### src/rtl/ram_burst_ctrl.sv
// Burst controller for a single-port synchronous RAM with 1-cycle read latency.
// Streams write beats into the RAM and read words out through a 2-entry skid buffer.
module ram_burst_ctrl #(
    parameter int unsigned Data_width = 32,
    parameter int unsigned Addr_width = 7,
    parameter int unsigned Len_width  = 8
) (
    input  logic                  clk,
    input  logic                  reset,
    input  logic                  cmd_valid,
    output logic                  cmd_ready,
    input  logic                  cmd_write,
    input  logic [Addr_width-1:0] cmd_addr,
    input  logic [Len_width-1:0]  cmd_len,
    input  logic                  wr_valid,
    output logic                  wr_ready,
    input  logic [Data_width-1:0] wr_data,
    output logic                  rd_valid,
    input  logic                  rd_ready,
    output logic [Data_width-1:0] rd_data,
    output logic                  done,
    output logic                  ram_we,
    output logic [Addr_width-1:0] ram_address,
    output logic [Data_width-1:0] ram_d,
    input  logic [Data_width-1:0] ram_q
);

    typedef enum logic [1:0] {
        IDLE  = 2'd0,
        WRITE = 2'd1,
        READ  = 2'd2,
        DONE  = 2'd3
    } state_e;

    state_e                 state_q, state_d;
    logic [Addr_width-1:0]  addr_q, addr_d;
    logic [Len_width-1:0]   issue_left_q, issue_left_d;
    logic [Len_width-1:0]   deliver_left_q, deliver_left_d;
    logic                   inflight_q, inflight_d;
    logic [Data_width-1:0]  buf_q [2];
    logic                   wptr_q, rptr_q;
    logic [1:0]             count_q;

    logic                   issue_c;
    logic                   push_c;
    logic                   pop_c;
    logic [2:0]             occupancy_c;

    // Next-state, address/length bookkeeping and read issue decision
    always_comb begin
        state_d        = state_q;
        addr_d         = addr_q;
        issue_left_d   = issue_left_q;
        deliver_left_d = deliver_left_q;
        inflight_d     = 1'b0;
        issue_c        = 1'b0;
        push_c         = inflight_q;
        pop_c          = (count_q != 2'd0) && rd_ready;
        // Words that will occupy the buffer next cycle if nothing new is issued
        occupancy_c    = 3'(inflight_q) + 3'(count_q) - 3'(pop_c);

        case (state_q)
            IDLE: begin
                if (cmd_valid) begin
                    addr_d         = cmd_addr;
                    issue_left_d   = cmd_len;
                    deliver_left_d = cmd_len;
                    if (cmd_len == '0) begin
                        state_d = DONE;
                    end else begin
                        state_d = cmd_write ? WRITE : READ;
                    end
                end
            end
            WRITE: begin
                if (wr_valid) begin
                    addr_d       = addr_q + Addr_width'(1);
                    issue_left_d = issue_left_q - Len_width'(1);
                    if (issue_left_q == Len_width'(1)) begin
                        state_d = DONE;
                    end
                end
            end
            READ: begin
                issue_c = (issue_left_q != '0) && (occupancy_c < 3'd2);
                if (issue_c) begin
                    addr_d       = addr_q + Addr_width'(1);
                    issue_left_d = issue_left_q - Len_width'(1);
                end
                if (pop_c) begin
                    deliver_left_d = deliver_left_q - Len_width'(1);
                    if (deliver_left_q == Len_width'(1)) begin
                        state_d = DONE;
                    end
                end
            end
            DONE: begin
                state_d = IDLE;
            end
            default: begin
                state_d = IDLE;
            end
        endcase

        inflight_d = issue_c;
    end

    always_ff @(posedge clk or posedge reset) begin
        if (reset) begin
            state_q        <= IDLE;
            addr_q         <= '0;
            issue_left_q   <= '0;
            deliver_left_q <= '0;
            inflight_q     <= 1'b0;
            wptr_q         <= 1'b0;
            rptr_q         <= 1'b0;
            count_q        <= 2'd0;
            for (int i = 0; i < 2; i++) begin
                buf_q[i] <= '0;
            end
        end else begin
            state_q        <= state_d;
            addr_q         <= addr_d;
            issue_left_q   <= issue_left_d;
            deliver_left_q <= deliver_left_d;
            inflight_q     <= inflight_d;
            // RAM output is valid the cycle after its address was issued
            if (push_c) begin
                buf_q[wptr_q] <= ram_q;
                wptr_q        <= ~wptr_q;
            end
            if (pop_c) begin
                rptr_q <= ~rptr_q;
            end
            count_q <= 2'(count_q + 2'(push_c) - 2'(pop_c));
        end
    end

    assign cmd_ready   = (state_q == IDLE);
    assign wr_ready    = (state_q == WRITE);
    assign ram_we      = (state_q == WRITE) && wr_valid;
    assign ram_d       = (state_q == WRITE) ? wr_data : '0;
    assign ram_address = addr_q;
    assign rd_valid    = (count_q != 2'd0);
    assign rd_data     = buf_q[rptr_q];
    assign done        = (state_q == DONE);

endmodule

### config.mk
export PLATFORM = ihp-sg13g2
export DESIGN_NAME = ram_burst_ctrl
export DESIGN_NICKNAME = d
export VERILOG_FILES = /design/src/rtl/ram_burst_ctrl.sv
export SDC_FILE = /design/constraint.sdc
export NUM_CORES = 1
export LEC_CHECK = 0
export ABC_AREA = 1
export ABC_CLOCK_PERIOD_IN_PS = 3100
export BUFFER_PORTS_ARGS = -buffer_cell sg13g2_buf_2
export CAP_MARGIN = 20
export CORE_MARGIN = 25
export CORE_UTILIZATION = 50
export CTS_CLUSTER_SIZE = 7
export DETAILED_ROUTE_END_ITERATION = 10
export GPL_TIMING_DRIVEN = 1
export PLACE_DENSITY = 0.87
export SLEW_MARGIN = 20
export SYNTH_ARGS = -nofsm -noshare
export SYNTH_HDL_FRONTEND = slang
export SYNTH_SLANG_ARGS = --single-unit
export TNS_END_PERCENT = 50
### constraint.sdc
create_clock -name clk -period 3.1 [get_ports clk]
set_clock_uncertainty 0.15 [all_clocks]
set_input_delay 0.62 -clock clk [delete_from_list [all_inputs] [get_ports clk]]
set_output_delay 0.62 -clock clk [all_outputs]
set_load 0.1 [all_outputs]
### ihp-sg13g2_excerpts/config.mk
# Excerpt of ihp-sg13g2/config.mk
# A value set with ?= is a default, which the design's own settings replace.
export DONT_USE_CELLS += \
sg13g2_lgcp_1 \
sg13g2_sighold \
sg13g2_slgcp_1 \
sg13g2_dfrbp_2
export IO_PLACER_V ?= Metal2
export IO_PLACER_H ?= Metal3
export MIN_ROUTING_LAYER    ?= Metal2
export MAX_ROUTING_LAYER    ?= Metal5
### ihp-sg13g2_excerpts/tech.lef
# Excerpt of ihp-sg13g2/lef/sg13g2_tech.lef
LAYER Metal1
  TYPE ROUTING ;
  DIRECTION HORIZONTAL ;
  PITCH 0.42 ;
  WIDTH 0.16 ;
END Metal1
LAYER Metal2
  TYPE ROUTING ;
  DIRECTION VERTICAL ;
  PITCH 0.48 ;
  WIDTH 0.20 ;
END Metal2
LAYER Metal3
  TYPE ROUTING ;
  DIRECTION HORIZONTAL ;
  PITCH 0.42 ;
  WIDTH 0.20 ;
END Metal3
LAYER Metal4
  TYPE ROUTING ;
  DIRECTION VERTICAL ;
  PITCH 0.48 ;
  WIDTH 0.20 ;
END Metal4
LAYER Metal5
  TYPE ROUTING ;
  DIRECTION HORIZONTAL ;
  PITCH 0.42 ;
  WIDTH 0.20 ;
END Metal5
# Excerpt of ihp-sg13g2/lef/sg13g2_stdcell.lef
SITE CoreSite
  CLASS CORE ;
  SIZE 0.48 BY 3.78 ;
END CoreSite
### ihp-sg13g2_excerpts/setRC.tcl
# Excerpt of ihp-sg13g2/setRC.tcl
# Resistance in kohm and capacitance in pF, per um of wire. Final timing uses extracted values instead.
set_layer_rc -layer Metal2 -resistance 2.53519E-03 -capacitance 1.69121E-04
set_layer_rc -layer Metal3 -resistance 1.54329E-03 -capacitance 1.82832E-04
set_layer_rc -layer Metal4 -resistance 6.31424E-04 -capacitance 1.66454E-04
set_layer_rc -layer Metal5 -resistance 6.84051E-04 -capacitance 8.57431E-05
set_wire_rc -signal -resistance 2.07259E-03 -capacitance 1.73072E-04
set_wire_rc -clock -resistance 2.48603E-03 -capacitance 1.44812E-04
### ihp-sg13g2_excerpts/cells.lib
/* Excerpt of the cell library that the flow read, with its values unchanged. It holds, for a
   selection of cell families, the type with the most total area after synthesis. It also covers
   part of the worst setup path after synthesis. Delay tables are given for some arcs of that path.
   Other cells, attributes and tables are omitted. */
/* ihp-sg13g2/lib/sg13g2_stdcell_typ_1p20V_25C.lib */
library (sg13g2_stdcell_typ_1p20V_25C) {
  delay_model : table_lookup;
  capacitive_load_unit (1,pf);
  leakage_power_unit : "1pW";
  time_unit : "1ns";
  voltage_unit : "1V";
  input_threshold_pct_fall : 50;
  input_threshold_pct_rise : 50;
  nom_temperature : 25;
  nom_voltage : 1.2;
  output_threshold_pct_fall : 50;
  output_threshold_pct_rise : 50;
  slew_lower_threshold_pct_fall : 20;
  slew_lower_threshold_pct_rise : 20;
  slew_upper_threshold_pct_fall : 80;
  slew_upper_threshold_pct_rise : 80;
  operating_conditions (sg13g2_stdcell_typ_1p20V_25C) {
    process : 1;
    temperature : 25;
    voltage : 1.2;
  }
  lu_table_template (TIMING_DELAY_7x7ds1) {
    variable_1 : input_net_transition;
    variable_2 : total_output_net_capacitance;
  }
  cell (sg13g2_buf_1) {
    area : 7.2576;
    pin (X) {
      direction : "output";
      function : "A";
      timing () {
        related_pin : "A";
        timing_sense : positive_unate;
        timing_type : combinational;
        cell_fall (TIMING_DELAY_7x7ds1) {
          index_1 ("0.0186, 0.0966, 0.174, 0.3294, 0.6408, 1.263, 2.5074");
          index_2 ("0.001, 0.0234, 0.039, 0.0648, 0.108, 0.18, 0.3");
          values ( \
            "0.0526983, 0.107891, 0.142774, 0.200168, 0.296146, 0.455843, 0.722237", \
            "0.0854813, 0.142136, 0.177085, 0.234525, 0.330515, 0.491617, 0.756459", \
            "0.105421, 0.163464, 0.198522, 0.256115, 0.352066, 0.511884, 0.778005", \
            "0.132725, 0.194589, 0.229552, 0.287209, 0.383192, 0.54323, 0.809102", \
            "0.16867, 0.237272, 0.27227, 0.32979, 0.425438, 0.585066, 0.851331", \
            "0.212305, 0.292907, 0.329177, 0.387075, 0.482603, 0.641712, 0.908017", \
            "0.262584, 0.362418, 0.402889, 0.463657, 0.559591, 0.719389, 0.985341" \
          );
        }
      }
    }
    pin (A) {
      direction : "input";
      capacitance : 0.00226339;
    }
  }
  cell (sg13g2_dfrbpq_1) {
    area : 48.9888;
    cell_leakage_power : 510.516;
    pin (Q) {
      direction : "output";
      function : "IQ";
    }
    pin (CLK) {
      direction : "input";
      capacitance : 0.00276968;
    }
    pin (D) {
      direction : "input";
      capacitance : 0.00141962;
    }
    pin (RESET_B) {
      direction : "input";
      capacitance : 0.00508666;
    }
    ff (IQ,IQN) {
      clear : "RESET_B'";
      clocked_on : "CLK";
      next_state : "D";
    }
  }
  cell (sg13g2_inv_1) {
    area : 5.4432;
    pin (Y) {
      direction : "output";
      function : "!(A)";
      timing () {
        related_pin : "A";
        timing_sense : negative_unate;
        timing_type : combinational;
        cell_fall (TIMING_DELAY_7x7ds1) {
          index_1 ("0.0186, 0.0966, 0.174, 0.3294, 0.6408, 1.263, 2.5074");
          index_2 ("0.001, 0.0234, 0.039, 0.0648, 0.108, 0.18, 0.3");
          values ( \
            "0.0198838, 0.0721482, 0.106608, 0.163526, 0.258838, 0.417664, 0.68239", \
            "0.0396842, 0.11785, 0.155482, 0.21366, 0.309006, 0.467732, 0.732414", \
            "0.0504068, 0.151895, 0.196172, 0.259858, 0.357974, 0.517016, 0.781368", \
            "0.0639681, 0.20284, 0.259958, 0.33725, 0.447722, 0.613551, 0.87889", \
            "0.0825663, 0.278092, 0.355484, 0.457674, 0.59548, 0.788178, 1.07181", \
            "0.10692, 0.382434, 0.493138, 0.633677, 0.820791, 1.06594, 1.40599", \
            "0.138582, 0.518518, 0.678865, 0.883179, 1.1421, 1.4823, 1.92415" \
          );
        }
      }
    }
    pin (A) {
      direction : "input";
      capacitance : 0.00286745;
    }
  }
  cell (sg13g2_nand2_1) {
    area : 7.2576;
    cell_leakage_power : 81.2456;
    pin (Y) {
      direction : "output";
      function : "!(A*B)";
    }
    pin (A) {
      direction : "input";
      capacitance : 0.00288593;
    }
    pin (B) {
      direction : "input";
      capacitance : 0.00297812;
    }
  }
  cell (sg13g2_nor2_2) {
    area : 10.8864;
    pin (Y) {
      direction : "output";
      function : "!(A+B)";
      timing () {
        related_pin : "B";
        timing_sense : negative_unate;
        timing_type : combinational;
        cell_rise (TIMING_DELAY_7x7ds1) {
          index_1 ("0.0186, 0.0966, 0.174, 0.3294, 0.6408, 1.263, 2.5074");
          index_2 ("0.001, 0.0234, 0.039, 0.0648, 0.108, 0.18, 0.3");
          values ( \
            "0.0310609, 0.0993172, 0.144975, 0.219761, 0.344584, 0.552478, 0.899323", \
            "0.0515849, 0.133242, 0.179925, 0.255235, 0.380412, 0.588677, 0.935714", \
            "0.062146, 0.161613, 0.212425, 0.289809, 0.415365, 0.623506, 0.970105", \
            "0.0767924, 0.204997, 0.266687, 0.354271, 0.486423, 0.696637, 1.04305", \
            "0.0960221, 0.26652, 0.346924, 0.456857, 0.612191, 0.839146, 1.19266", \
            "0.121341, 0.34647, 0.454533, 0.599503, 0.797765, 1.07213, 1.46405", \
            "0.153764, 0.45101, 0.594452, 0.790402, 1.05603, 1.41106, 1.90204" \
          );
        }
      }
    }
    pin (A) {
      direction : "input";
      capacitance : 0.00580332;
    }
    pin (B) {
      direction : "input";
      capacitance : 0.00560432;
    }
  }
  cell (sg13g2_o21ai_1) {
    area : 9.072;
    cell_leakage_power : 126.64;
    pin (Y) {
      direction : "output";
      function : "!((A1+A2)*B1)";
    }
    pin (A1) {
      direction : "input";
      capacitance : 0.00337155;
    }
    pin (A2) {
      direction : "input";
      capacitance : 0.0033406;
    }
    pin (B1) {
      direction : "input";
      capacitance : 0.00320963;
    }
  }
}
* The excerpt's cells in the synthesized netlist *
instances and area
  library cell                   count  area (sq um)
  dfrbpq_1                       94     4604.9
  o21ai_1                        92     834.6
  nand2_1                        109    791.1
  inv_1                          65     353.8
  buf_1                          21     152.4
  nor2_2                         4      43.5
  types not in the excerpt (21)  179    1995.7
  all cells                      564    8776.1

* Cell delays on the worst setup path before layout *
OpenSTA, ideal clock, no wires.

launch
  path type = flip-flop to output port
  launch clock arrival = 0.0000 ns

arcs
  library cell  arc       edge in and out  input transition (ns)  fanout  load (pF)  cell delay (ns)
  dfrbpq_1      CLK to Q  rise to rise     0.0000                 4       0.0146     0.1869
  inv_1         A to Y    rise to fall     0.0694                 2       0.0085     0.0558
  nor2_2        B to Y    fall to rise     0.0413                 4       0.1119     0.3662
  inv_2         A to Y    rise to fall     0.4706                 6       0.0152     0.1152
  buf_1         A to X    fall to fall     0.0932                 10      0.0285     0.1521
  nor2b_1       A to Y    fall to rise     0.0955                 1       0.1000     0.6448

end of the path
  data arrival time = 1.5210 ns
  required time = 2.3300 ns
  slack = 0.8090 ns

==> results.sh <==
export IMPL_postCtsResizedCells=0
export IMPL_r2r_worst_path_cells=7
export IMPL_timing_worst_setup_path_type="reg -> out"
export IMPL_number_of_antenna_violations_at_the_first_check_in_global_routing=0
export IMPL_routed_wl_um=19600
export IMPL_antenna_cells_inserted=0
export IMPL_post_cts_setup_buffer_count=0
export IMPL_vias=4340
export IMPL_vias_per_cell=5.688
export IMPL_drv_slew=0
export IMPL_ys_seq_area_share_pct=52.47
export IMPL_min_delay_path_depth=1
export IMPL_place_area_um2=10300
export IMPL_worst_pin_slew_ps=277.2
export IMPL_synth_cell_types=27
export IMPL_finalNonFillerCells=763
export IMPL_initial_core_utilization_pct=51.73
export IMPL_fanout_violations=1
export IMPL_slew_headroom_pct=88.95
export IMPL_rsz0062_at_grt="no"
export IMPL_synth_cell_area_um2=8776
export IMPL_stdcell_area_um2=10710
export IMPL_total_leakage_power_nw=460.1
export IMPL_grt_use_total_pct=7.934
export IMPL_totalPowerFinal_mw=6.787
export IMPL_post_route_period_util_pct=75.09
export IMPL_io_buffers=160
export IMPL_gr_total_overflow=0
export IMPL_cp_max_fo=8
export IMPL_layout_drive_gt1_share_pct=25.03
export IMPL_power_per_cell_area_nw_per_um2=633.9
export IMPL_most_common_library_cell_in_the_layout_ignoring_fill_and_taps="sg13g2_buf_2"
export IMPL_dr_pass1_iters=4
export IMPL_worst_skew_pair_late_latency_ps=330
export IMPL_violations="max-fanout violations"
export IMPL_worst_r2r_startpoint="inflight_q"
export IMPL_io_pin_count=161
export IMPL_nWellTaps=0
export IMPL_status="complete, but fails checks"
export IMPL_routedWlPerCell_um=25.68
export IMPL_grt_first_pass_wirelength_um=30540
export IMPL_post_route_antenna_net_violation_count=0
export IMPL_synthesis_yosys_warnings=1
export IMPL_synthToLayoutAreaGrowth_pct=22.00
export IMPL_cts_max_level=4
export IMPL_p_switching_mw=3.039
export IMPL_core_region_area_um2=16960
export IMPL_setup_reg_to_reg_worst_slack_ps=1580
export IMPL_required_ps=2330
export IMPL_dieArea_um2=33300
export IMPL_synth_ff_latch_count=94
export IMPL_worst_setup_path_startpoint="rptr_q"
export IMPL_comb_power_share_pct=49.6
export IMPL_timing_max_cap_violations=0
export IMPL_die_h_um=182.5
export IMPL_worst_r2r_endpoint="buf_q[35]"
export IMPL_cts_hold_fix_buffers=0
export IMPL_synth_net_count=649
export IMPL_vdd_ir_drop_worst_mv=7.040
export IMPL_pwr_share_clk_pct=10.0
export IMPL_place_inst=744
export IMPL_timing_setup_tns_ps=0
export IMPL_gp_congestion=0.6110
export IMPL_hold_path_class="reg -> reg"
export IMPL_cts_path_max_buffers=2
export IMPL_number_of_rows_created_at_floorplan=34
export IMPL_final_setup_viol_count=0
export IMPL_fp_dieW_um=182.5
export IMPL_clockRootBuffer="sg13g2_buf_4"
export IMPL_hold_viol=0
export IMPL_vias_in_the_first_global_route=4510
export IMPL_most_common_layout_cells="sg13g2_buf_2 (160), sg13g2_nand2_1 (109), sg13g2_dfrbpq_1 (94)"
export IMPL_fin_crit_ps=2328
export IMPL_wl_metal4_um=307
export IMPL_clock_sinks=94
export IMPL_clock_transition_at_the_registers_of_the_reported_paths_ps=30
export IMPL_end_kind="output port"
export IMPL_synth_ff_type="sg13g2_dfrbpq_1"
export IMPL_metal2_length_um=10110
export IMPL_detail_route_drc_violations=0
export IMPL_cp_endpoint="rd_data[6]"
export IMPL_fin_nets=848
export IMPL_netSwitchingFraction_pct=44.78
export IMPL_grt_start_max_net_pins=17
export IMPL_postSynthCellCount=564
export IMPL_dp_hpwl_um=16320
export IMPL_worst_endpoint_arrival_ps=1560
export IMPL_maxClockFrequency_mhz=429.6
export IMPL_power_share_sequential_pct=40.4
export IMPL_numCtsBuffers=17
export IMPL_post_synth_cell_area_avg_um2=15.56
export IMPL_drt_initial_drc_count=227
export IMPL_metal3_wl_post_dr_um=9183
export IMPL_power_report_internal_total_mw=3.747
export IMPL_cts_tree="built"
export IMPL_critical_path_startpoint_type="flip-flop"
export IMPL_final_hold_worst_slack_ps=133.4
==> layer usage <==
layer | track usage (%) | share of wire [%]
Metal5 | 0 | 0
Metal4 | 0 | 1.6
Metal3 | 13.08 | 47
Metal2 | 19.32 | 52
==> power by group through the flow <==
stage,clock [mW],combinational [mW],sequential [mW]
4_1_cts,0.695,3.39,2.74
3_5_place_dp,0,3.38,2.75
5_1_grt,0.733,3.60,2.78
2_1_floorplan,0,2.63,2.82
3_3_place_gp,0,3.29,2.73
6_report,0.680,3.37,2.74
==> layout make-up <==
| cell class | instances | area (um2) |
|---|---|---|
| fill | 875 | 6258 |
| multi-input combinational | 372 | 3509 |
| sequential | 94 | 4605 |
| inverter | 69 | 382.8 |
| clock inverter | 2 | 10.89 |
| clock buffer | 17 | 391.9 |
| timing repair buffer | 209 | 1807 |
==> registers in the layout, summed over array words and instances, names as in the netlist <==
| register | count |
|---|---|
| ram_address | 7 |
| wptr_q | 1 |
| count_q | 2 |
| deliver_left_q | 8 |
| issue_left_q | 8 |
| state_q | 2 |
| inflight_q | 1 |
| buf_q | 64 |
| rptr_q | 1 |
==> metrics by stage <==
| step | utilization (%) | worst slack [ps] |
|---|---|---|
| 5_1_grt | 63.11 | 669.7 |
| 4_1_cts | 63.11 | 740.4 |
| 3_5_place_dp | 60.74 | 1102 |
| 6_report | 63.11 | 772.2 |
| 3_3_place_gp | 60.74 | 1148 |
| 2_1_floorplan | - | 500.6 |
==> kinds of logic after synthesis <==
group / after synthesis / synth area share (%)
buffers and inverters: 98 / 7.546
DFF: 94 / 52.47
and+or+nand+nor: 208 / 19.04
xor gates and xnor gates: 8 / 1.323
AOI/OAI and AO/OA: 124 / 13.00
muxes: 32 / 6.616
==> worst max-delay path: stages, from the launching register on <==
cell and delay [ps]:
sg13g2_dfrbpq_1 270, sg13g2_buf_1 250, sg13g2_buf_1 280, sg13g2_mux2_1 220, sg13g2_buf_2 200
==> cells in the mapped netlist (2+ instances only) <==
| master | count | area share (%) |
|---|---|---|
| sg13g2_mux2_1 | 32 | 6.6 |
| sg13g2_inv_1 | 65 | 4.0 |
| sg13g2_nor2_2 | 4 | 0.50 |
| sg13g2_xor2_1 | 3 | 0.50 |
| sg13g2_o21ai_1 | 92 | 9.5 |
| sg13g2_a22oi_1 | 3 | 0.37 |
| sg13g2_inv_2 | 4 | 0.33 |
| sg13g2_dfrbpq_1 | 94 | 52 |
| sg13g2_nor2b_1 | 36 | 3.7 |
| sg13g2_nand2_1 | 109 | 9.0 |
| sg13g2_nand2_2 | 5 | 0.62 |
| sg13g2_nor4_1 | 3 | 0.37 |
| sg13g2_a21o_1 | 3 | 0.43 |
| sg13g2_nand2b_1 | 6 | 0.62 |
| sg13g2_a21oi_1 | 26 | 2.7 |
| sg13g2_nor2_1 | 29 | 2.4 |
| sg13g2_nor3_1 | 3 | 0.31 |
| sg13g2_buf_4 | 2 | 0.33 |
| sg13g2_nand3_1 | 9 | 0.93 |
| sg13g2_buf_8 | 3 | 0.81 |
| sg13g2_xnor2_1 | 5 | 0.83 |
| sg13g2_buf_2 | 3 | 0.31 |
| sg13g2_buf_1 | 21 | 1.7 |
==> worst min-delay path by stage <==
| stage | slack, ps | to | from |
|---|---|---|---|
| after global routing | 150 | wptr_q | wptr_q |
| after floorplan | 110 | wptr_q | wptr_q |
| final | 130 | wptr_q | wptr_q |
| after detailed placement | 130 | wptr_q | wptr_q |
| after global placement | 130 | buf_q[8] | buf_q[8] |
| after CTS | 140 | wptr_q | wptr_q |
Power figures use the tool's default switching activity.
